## config.mk

```make
export PLATFORM = ihp-sg13g2
export DESIGN_NAME = mips_mem_responder
export DESIGN_NICKNAME = d
export VERILOG_FILES = /design/src/rtl/mips_mem_pkg.sv /design/src/rtl/sync_fifo.sv /design/src/rtl/mips_mem_responder.sv
export SDC_FILE = /design/constraint.sdc
export NUM_CORES = 2
export LEC_CHECK = 0
export BUFFER_PORTS_ARGS = -buffer_cell sg13g2_buf_1
export CAP_MARGIN = 30
export CORE_MARGIN = 30
export CORE_UTILIZATION = 55
export CTS_CLUSTER_DIAMETER = 200
export CTS_CLUSTER_SIZE = 6
export DETAILED_ROUTE_END_ITERATION = 7
export GPL_ROUTABILITY_DRIVEN = 0
export PLACE_DENSITY = 0.8
export SKIP_CTS_REPAIR_TIMING = 1
export SLEW_MARGIN = 15
export SYNTH_ARGS = -nofsm -noshare
export SYNTH_HDL_FRONTEND = slang
export SYNTH_SLANG_ARGS = --single-unit
```

## constraint.sdc

```tcl
create_clock -name clk -period 5.11 [get_ports clk]
set_input_delay 1.533 -clock clk [delete_from_list [all_inputs] [get_ports clk]]
set_output_delay 1.533 -clock clk [all_outputs]
set_load 0.03 [all_outputs]
```

## src/rtl/mips_mem_pkg.sv

```systemverilog
// Shared constants and types for the MIPS memory responder: I/O window map,
// STATUS bit positions and the address-decode select type.
package mips_mem_pkg;

  localparam logic [31:0] IO_BASE_DEF = 32'hFFFF_FF00;

  localparam logic [7:0] OFS_TX     = 8'h00;
  localparam logic [7:0] OFS_STATUS = 8'h04;
  localparam logic [7:0] OFS_CYCLES = 8'h08;
  localparam logic [7:0] OFS_COUNT  = 8'h0C;

  localparam int STAT_VALID = 0;
  localparam int STAT_EMPTY = 1;
  localparam int STAT_FULL  = 2;
  localparam int STAT_OVF   = 3;

  typedef enum logic [2:0] {
    SEL_RAM,
    SEL_TX,
    SEL_STATUS,
    SEL_CYCLES,
    SEL_COUNT,
    SEL_NONE
  } io_sel_e;

  // Maps a word offset inside the I/O window to its register select.
  function automatic io_sel_e io_sel_from_word(input logic [29:0] ofs_word);
    io_sel_e sel;
    sel = SEL_NONE;
    if (ofs_word == 30'(OFS_TX >> 2))          sel = SEL_TX;
    else if (ofs_word == 30'(OFS_STATUS >> 2)) sel = SEL_STATUS;
    else if (ofs_word == 30'(OFS_CYCLES >> 2)) sel = SEL_CYCLES;
    else if (ofs_word == 30'(OFS_COUNT >> 2))  sel = SEL_COUNT;
    return sel;
  endfunction

endpackage

```

## src/rtl/sync_fifo.sv

```systemverilog
// Single-clock FIFO with occupancy count. Push while full is accepted only
// when a pop frees the slot in the same cycle; pop while empty is ignored.
module sync_fifo #(
  parameter int WIDTH = 8,
  parameter int DEPTH = 8
) (
  input  logic                       clk,
  input  logic                       reset,
  input  logic                       push,
  input  logic [WIDTH-1:0]           din,
  input  logic                       pop,
  output logic [WIDTH-1:0]           dout,
  output logic                       full,
  output logic                       empty,
  output logic [$clog2(DEPTH):0]     count
);

  localparam int AW = $clog2(DEPTH);
  localparam logic [AW:0] DEPTH_CNT = (AW+1)'(DEPTH);

  logic [WIDTH-1:0] mem [DEPTH];
  logic [AW-1:0]    wr_ptr;
  logic [AW-1:0]    rd_ptr;
  logic             push_ok;
  logic             pop_ok;

  assign empty   = (count == '0);
  assign full    = (count == DEPTH_CNT);
  assign dout    = mem[rd_ptr];
  assign pop_ok  = pop && !empty;
  assign push_ok = push && (!full || pop_ok);

  always_ff @(posedge clk) begin
    if (reset && push_ok) mem[wr_ptr] <= din;
  end

  // Power-of-two depth lets the pointers wrap naturally.
  always_ff @(posedge clk or negedge reset) begin
    if (!reset) begin
      wr_ptr <= '0;
      rd_ptr <= '0;
      count  <= '0;
    end else begin
      if (push_ok) wr_ptr <= wr_ptr + 1'b1;
      if (pop_ok)  rd_ptr <= rd_ptr + 1'b1;
      case ({push_ok, pop_ok})
        2'b10:   count <= count + 1'b1;
        2'b01:   count <= count - 1'b1;
        default: count <= count;
      endcase
    end
  end

endmodule

```

## src/rtl/mips_mem_responder.sv

```systemverilog
// Memory target for the multicycle MIPS core: unified RAM plus an I/O window
// with console TX FIFO, sticky status and a free-running cycle counter.
module mips_mem_responder
  import mips_mem_pkg::*;
#(
  parameter int          MEM_WORDS  = 64,
  parameter int          FIFO_DEPTH = 8,
  parameter logic [31:0] IO_BASE    = IO_BASE_DEF
) (
  input  logic        clk,
  input  logic        reset,
  input  logic [31:0] adr,
  input  logic [31:0] writedata,
  input  logic        memwrite,
  output logic [31:0] readdata,
  output logic [7:0]  tx_data,
  output logic        tx_valid,
  input  logic        tx_ready
);

  localparam int          AW        = $clog2(MEM_WORDS);
  localparam int          CW        = $clog2(FIFO_DEPTH) + 1;
  localparam logic [29:0] MEM_LIMIT = 30'(MEM_WORDS);

  logic [31:0]   mem [MEM_WORDS];
  logic [29:0]   word;
  logic [29:0]   io_word;
  io_sel_e       sel;
  logic          ram_hit;
  logic [AW-1:0] ram_idx;
  logic          unused_bits;

  logic          tx_push;
  logic          tx_pop;
  logic          fifo_full;
  logic          fifo_empty;
  logic [CW-1:0] fifo_count;
  logic          overflow;
  logic [31:0]   cycles;
  logic [31:0]   status;

  // Decode on the full word address so no aliasing into the I/O window.
  assign word        = adr[31:2];
  assign io_word     = word - IO_BASE[31:2];
  assign unused_bits = ^adr[1:0];

  always_comb begin
    sel = SEL_RAM;
    if (word >= IO_BASE[31:2]) sel = io_sel_from_word(io_word);
  end

  assign ram_hit = (sel == SEL_RAM) && (word < MEM_LIMIT);
  assign ram_idx = word[AW-1:0];

  always_ff @(posedge clk) begin
    if (reset && memwrite && ram_hit) mem[ram_idx] <= writedata;
  end

  assign tx_push  = memwrite && (sel == SEL_TX);
  assign tx_pop   = tx_valid && tx_ready;
  assign tx_valid = !fifo_empty;

  sync_fifo #(
    .WIDTH (8),
    .DEPTH (FIFO_DEPTH)
  ) u_tx_fifo (
    .clk   (clk),
    .reset (reset),
    .push  (tx_push),
    .din   (writedata[7:0]),
    .pop   (tx_pop),
    .dout  (tx_data),
    .full  (fifo_full),
    .empty (fifo_empty),
    .count (fifo_count)
  );

  always_ff @(posedge clk or negedge reset) begin
    if (!reset) begin
      overflow <= 1'b0;
    end else if (tx_push && fifo_full && !tx_pop) begin
      overflow <= 1'b1;
    end else if (memwrite && (sel == SEL_STATUS) && writedata[STAT_OVF]) begin
      overflow <= 1'b0;
    end
  end

  always_ff @(posedge clk or negedge reset) begin
    if (!reset) begin
      cycles <= '0;
    end else if (memwrite && (sel == SEL_CYCLES)) begin
      cycles <= writedata;
    end else begin
      cycles <= cycles + 32'd1;
    end
  end

  always_comb begin
    status             = '0;
    status[STAT_VALID] = tx_valid;
    status[STAT_EMPTY] = fifo_empty;
    status[STAT_FULL]  = fifo_full;
    status[STAT_OVF]   = overflow;
  end

  always_comb begin
    readdata = '0;
    case (sel)
      SEL_RAM:    if (ram_hit) readdata = mem[ram_idx];
      SEL_STATUS: readdata = status;
      SEL_CYCLES: readdata = cycles;
      SEL_COUNT:  readdata = 32'(fifo_count);
      default:    readdata = '0;
    endcase
  end

endmodule
```

# [After elaboration in Yosys (flattened, before gate mapping)]
# Memory sizes are Yosys's and may differ from the RTL's.
# Cells that the tools add are included.
[word_totals] ramBits=2112 out_inout_bits=41 regBits=43 wordCells=62 mem_count=2
[op_classes] mux=15 n_eq_ne=10 n_addsub=6 n_lt_le_gt_ge=2 reduce_logical=22
[memory_table] memory="mem" words=64 word_bits=32 rd=1 rd_ports_with_merged_regs=0 wr=1 line="mips_mem_responder.sv:25" source="logic [31:0] mem [MEM_WORDS];"
[memory_table] memory="u_tx_fifo.mem" words=8 word_bits=8 rd=1 rd_ports_with_merged_regs=0 wr=1 line="sync_fifo.sv:21" source="logic [WIDTH-1:0] mem [DEPTH];"
[ops] operator="32-bit case mux with 4 select lines" n=1
[ops] operator="32-bit two-way mux" n=2
[ops] operator="30-bit by 2-bit equality test with 1-bit output (second input constant)" n=2
[ops] operator="32-bit by 1-bit adder with 32-bit output (second input constant)" n=1
[ops] operator="30-bit by 1-bit equality test with 1-bit output (second input constant)" n=1
[ops] operator="30-bit greater-or-equal comparator (second input constant)" n=1
[ops] operator="30-bit zero test" n=1
[ops] operator="30-bit by 7-bit less-than comparator with 1-bit output (second input constant)" n=1
[ops] operator="30-bit subtractor (second input constant)" n=1
[ops] operator="1-bit logical AND" n=13
[ops] operator="3-bit two-way mux" n=4
[ops] operator="4-bit case mux with 2 select lines" n=1
[ops] operator="1-bit two-way mux" n=7
[ops] operator="3-bit by 1-bit adder with 3-bit output (second input constant)" n=2
[ops] operator="3-bit by 2-bit equality test with 1-bit output (second input constant)" n=2
[ops] operator="4-bit by 1-bit adder with 4-bit output (second input constant)" n=1
[ops] operator="4-bit equality test (second input constant)" n=1
[ops] operator="4-bit zero test" n=1
[ops] operator="2-bit nonzero test" n=2
[ops] operator="4-bit by 1-bit subtractor with 4-bit output (second input constant)" n=1
[ops] operator="3-bit by 1-bit equality test with 1-bit output (second input constant)" n=1
[ops] operator="3-bit equality test (second input constant)" n=1
[ops] operator="1-bit zero test" n=3
[ops] operator="3-bit zero test" n=1
[ops] operator="3 further kinds" n=3

# [Logic depth before layout (Yosys ltp)]
[depth] ltp_word=13 mapped_depth=12 mapped_depth_nobuf=7

# [Hierarchy]
# A second synthesis with hierarchy kept.
[hier_totals] cells_unflattened=7882 area_unflattened_um2=194026.8
[by_module_without_submodules] mod="mips_mem_responder" area_each_um2=187578.6 cells_each=7642 n_inst=1
[by_module_without_submodules] mod="sync_fifo" area_each_um2=6448.3 cells_each=240 n_inst=1

# [Worst setup path before layout]
# No wires, ideal clock.
[synth_timing] path_type="input port to output port" from="input adr[2]" to="output readdata[17]" arrival_ps=2809 path_stages=10 path_slack_ps=768 path_buffers=5 path_cell_list="buf_4 -> buf_16 -> buf_8 -> buf_4 -> buf_4 -> mux4_1 -> a22oi_1 -> nand3_1 -> nor4_1 -> o21ai_1"
[synth_between] elab_chain_len=11
[synth_rtl] element="start: declaration" line="mips_mem_responder.sv:12" source="input logic [31:0] adr,"
[synth_rtl] element="30-bit subtractor" line="mips_mem_responder.sv:44" source="assign io_word = word - IO_BASE[31:2];"
[synth_rtl] element="30-bit by 2-bit equality test with 1-bit output" line="mips_mem_pkg.sv:33" source="else if (ofs_word == 30'(OFS_COUNT >> 2)) sel = SEL_COUNT;"
[synth_rtl] element="1-bit two-way mux" line="mips_mem_pkg.sv:33"
[synth_rtl] element="3-bit two-way mux" line="mips_mem_pkg.sv:32" source="else if (ofs_word == 30'(OFS_CYCLES >> 2)) sel = SEL_CYCLES;"
[synth_rtl] element="3-bit two-way mux" line="mips_mem_pkg.sv:31" source="else if (ofs_word == 30'(OFS_STATUS >> 2)) sel = SEL_STATUS;"
[synth_rtl] element="3-bit two-way mux" line="mips_mem_pkg.sv:30" source="if (ofs_word == 30'(OFS_TX >> 2)) sel = SEL_TX;"
[synth_rtl] element="3-bit two-way mux" line="mips_mem_responder.sv:49" source="if (word >= IO_BASE[31:2]) sel = io_sel_from_word(io_word);"
[synth_rtl] element="3-bit zero test" line="mips_mem_responder.sv:52, mips_mem_responder.sv:108"
[synth_rtl] element="1-bit logical AND" line="mips_mem_responder.sv:52" source="assign ram_hit = (sel == SEL_RAM) && (word < MEM_LIMIT);"
[synth_rtl] element="32-bit two-way mux" line="mips_mem_responder.sv:109" source="SEL_RAM: if (ram_hit) readdata = mem[ram_idx];"
[synth_rtl] element="32-bit case mux with 4 select lines *" line="mips_mem_responder.sv:108" source="case (sel)"
[synth_rtl] element="end: declaration" line="mips_mem_responder.sv:15" source="output logic [31:0] readdata,"
# Mark *: on every way between the ends. The rest lies on a longest branch, timed or not.

# [Worst setup path after layout]
[layout_timing] from="input adr[4]" to="output readdata[26]"
# The elaborated chain is that of the path after synthesis.

==> run_results.csv <==
group,metric,value,unit
outcome,status,"complete, but fails checks",
outcome,violations,"max-fanout violations",
route,route.antenna.remaining_nets,0,
timing,setup_slack,0.0340,ns
logic_synthesis,yosys.cell_types.count,39,
power_and_ir_drop,p_per_area,191,nW/µm²
timing,fmax,197,MHz
timing,final_max_slew_viol_count,0,
die,nWellTaps,0,
die,coreArea,340000,µm²
die,die_area,416000,µm²
final_layout,regArea,106000,µm²
global_route,grt_max_degree,17,
timing,rsz0062_at_grt,"true",
min_path,whs_path_depth,1,
setup_path,path_cells,"buf_16, buf_16, buf_8, buf_2, nand2b_1, buf_4, nor2_2, a22oi_1, buf_2, nand4_1, a22oi_1, and4_1, o21ai_1, buf_4, buf_8",
route,wl_per_cell,45.7,µm
setup_path,crit_slowest_cell,"and4_1",
setup_path,r2r-start,"cycles[0]",
place,preCtsSetupSlack,-0.554,ns
clock_tree,cts_root_buf,"buf_16",
route,vias,73900,
final_layout,fin_cells,10800,
timing,setup_viol,0,
logic_synthesis,ys_warn_count,1,
global_route,track_usage,14.8,%
clock_tree,cts_buffers,441,
setup_path,critPathRequiredTime,3.58,ns
setup_path,critPathTopFamily,"buffers and inverters",
min_path,hold_start,"u_tx_fifo.rd_ptr[2]",
route,drtIter0Drc,6132,
die,ios,109,
place,port_buffers,106,
min_path,min_to,"u_tx_fifo.rd_ptr[2]",
timing,worst_pin_slew,1.33,ns
setup_path,cp-start-kind,"input port",
logic_synthesis,syn_area_per_cell,24.7,µm²
final_layout,fill_cells,14000,
route,vias_per_cell,6.81,
power_and_ir_drop,ir_worst_vdd,8.74,mV
global_route,antenna_found_initial,7,
setup_path,max_stage_delay,0.22,ns
setup_path,cp_max_fo,8,
timing,drv_fanout,1,
final_layout,nets,10900,
run,maxCapViolations,0,
global_route,grt_pass1_vias,74900,
clock_tree,cts_tree,"done",
setup_path,cp-end-kind,"primary output",
place,hpwl,367,mm
clock_tree,cts.path.max_buffers,4,
setup_path,r2r-end,"cycles[31]",
setup_path,critPathBufInv,8,
logic_synthesis,synthCells,7610,
logic_synthesis,synth_seq_cells,2155,
logic_synthesis,syn_area,188000,µm²
route,drt-total-wl,496,mm
die,num_rows,154,
setup_path,worstPathArrival,3.54,ns
min_path,hp-class,"reg2reg",
power_and_ir_drop,leakage,8900,nW
clock_tree,h-tree-depth,6,
timing,hold_ws,0.279,ns
place,dp_cells,10300,
setup_path,reg2reg_depth,7,
timing,fin_skew,0.0113,ns
route,dr.pass1.iters,5,
clock_tree,cts.sinks,2155,
setup_path,rrSetupSlack,2.99,ns
final_layout,syn2layout_area_growth,21.5,%
timing,relSlewSlack,47.1,%
power_and_ir_drop,fin_total_pwr,43.7,mW
timing,period_needed,5.08,ns
clock_tree,clk-insertion-delay-late,0.47,ns
clock_tree,clk_pin_slew,0.02,ns
logic_synthesis,synth_seq_area_share,56.1,%
die,initial_utilization,55.3,%
final_layout,multi_input_area,69200,µm²
setup_path,crit_cells,15,
global_route,grt_pass1_wl,685,mm
global_route,overflow,0,
die,die_y,645,µm
final_layout,drive_above_1_share,11.4,%
route,drc,0,
final_layout,fin_util,67.2,%
timing,finalHoldViolCount,0,
setup_path,worstSetupPathType,"in2out",
timing,finalCritPeriodShare,99.3,%
die,die_w,645,µm
[placed cells by master, fill, tap and decap left out, types with 27 or more instances in the layout]
master / Yosys / final
nor2_1: 192 / 181
mux2_1: 2534 / 2533
nand4_1: 31 / 31
and2_1: 31 / 27
o21ai_1: 239 / 239
buf_4: 181 / 166
buf_2: 142 / 341
nand2_1: 149 / 146
buf_8: 298 / 155
buf_16: 2 / 493
nand2b_1: 85 / 85
a221oi_1: 196 / 196
dfrbpq_1: 2155 / 2155
tiehi: 1 / 2112
mux4_1: 119 / 119
nand3_1: 57 / 57
a21oi_1: 191 / 187
inv_1: 43 / 43
buf_1: 319 / 910
a22oi_1: 444 / 444
[report_power, final]
group	switching [mW]	internal, mW	total (mW)
Clock	5.87	13.2	19.1
Combinational	1.06	0.634	1.69
Sequential	0.0264	22.9	22.9
[per-stage QoR]
stage	instance area (µm²)	TNS, ns
global route	228000	-0.409
floorplan	203000	0
global placement	206000	-1.61
finish	228000	0
detailed placement	206000	-2.56
CTS	227000	-2.92
[cell usage after synthesis]
library cell,n,share of area (%)
nor2_2,3,0.017
mux2_1,2534,24
nand2_1,149,0.57
xnor2_1,26,0.20
nand2_2,7,0.041
buf_2,142,0.68
and3_2,1,0.0068
buf_4,181,1.4
nor2b_1,22,0.11
a22oi_1,444,2.6
buf_16,2,0.048
a221oi_1,196,1.5
inv_1,43,0.12
or2_1,14,0.068
nor3_1,23,0.11
inv_4,1,0.0058
mux4_1,119,2.4
or4_1,2,0.015
and4_1,11,0.085
and2_1,31,0.15
nor4_1,27,0.16
xor2_1,10,0.077
tiehi,1,0.0039
a21o_1,19,0.13
buf_8,298,3.7
nand3b_1,4,0.027
nor2b_2,2,0.014
and3_1,10,0.068
o21ai_1,239,1.2
a21oi_1,191,0.92
nand4_1,31,0.18
nor3_2,9,0.078
nor2_1,192,0.74
dfrbpq_1,2155,56
nand3_1,57,0.27
nor4_2,8,0.093
nand2b_1,85,0.41
buf_1,319,1.2
or3_1,2,0.014
[sequential cells by signal (all words and copies together) (netlist names)]
name              cells
overflow              1
u_tx_fifo.mem        64
mem                2048
cycles               32
u_tx_fifo.count       4
u_tx_fifo.rd_ptr      3
u_tx_fifo.wr_ptr      3
[how the worst max path moves through the flow]
stage	start	end	slack [ns]
3_5_place_dp	adr[4]	readdata[20]	-0.55
5_1_grt	adr[2]	readdata[20]	-0.06
3_3_place_gp	adr[3]	readdata[20]	-0.39
2_1_floorplan	adr[2]	readdata[17]	0.77
6_report	adr[4]	readdata[26]	0.03
4_1_cts	adr[4]	readdata[20]	-0.56
[layer usage]
layer	part of all wire, %	vias to the layer above	wire length (µm)	track usage [%]
Metal1	-	33900	-	-
Metal2	46	35900	226000	33.2
Metal3	45	3795	224000	24.6
Metal4	8.2	245	40700	1.81
Metal5	0.93	-	4630	0.324
[logic make-up after synthesis]
group           count (synthesis)  synth area share [%]
compound gates               1089                  6.28
xor+xnor                       36                 0.278
buf+inv                       986                  7.23
flops                        2155                  56.1
mux                          2653                  26.9
other cells                     1               0.00386
simple gates                  690                  3.23
[layout make-up]
type,count,area share (%)
clock buffer,465,9.23
multi-input combinational,4468,30.3
sequential,2155,46.2
antenna,2,0.00476
inverter,44,0.111
timing repair buffer,1600,7.46
clock inverter,2,0.00715
tie,2112,6.71
(Power assumes the default switching activity.)
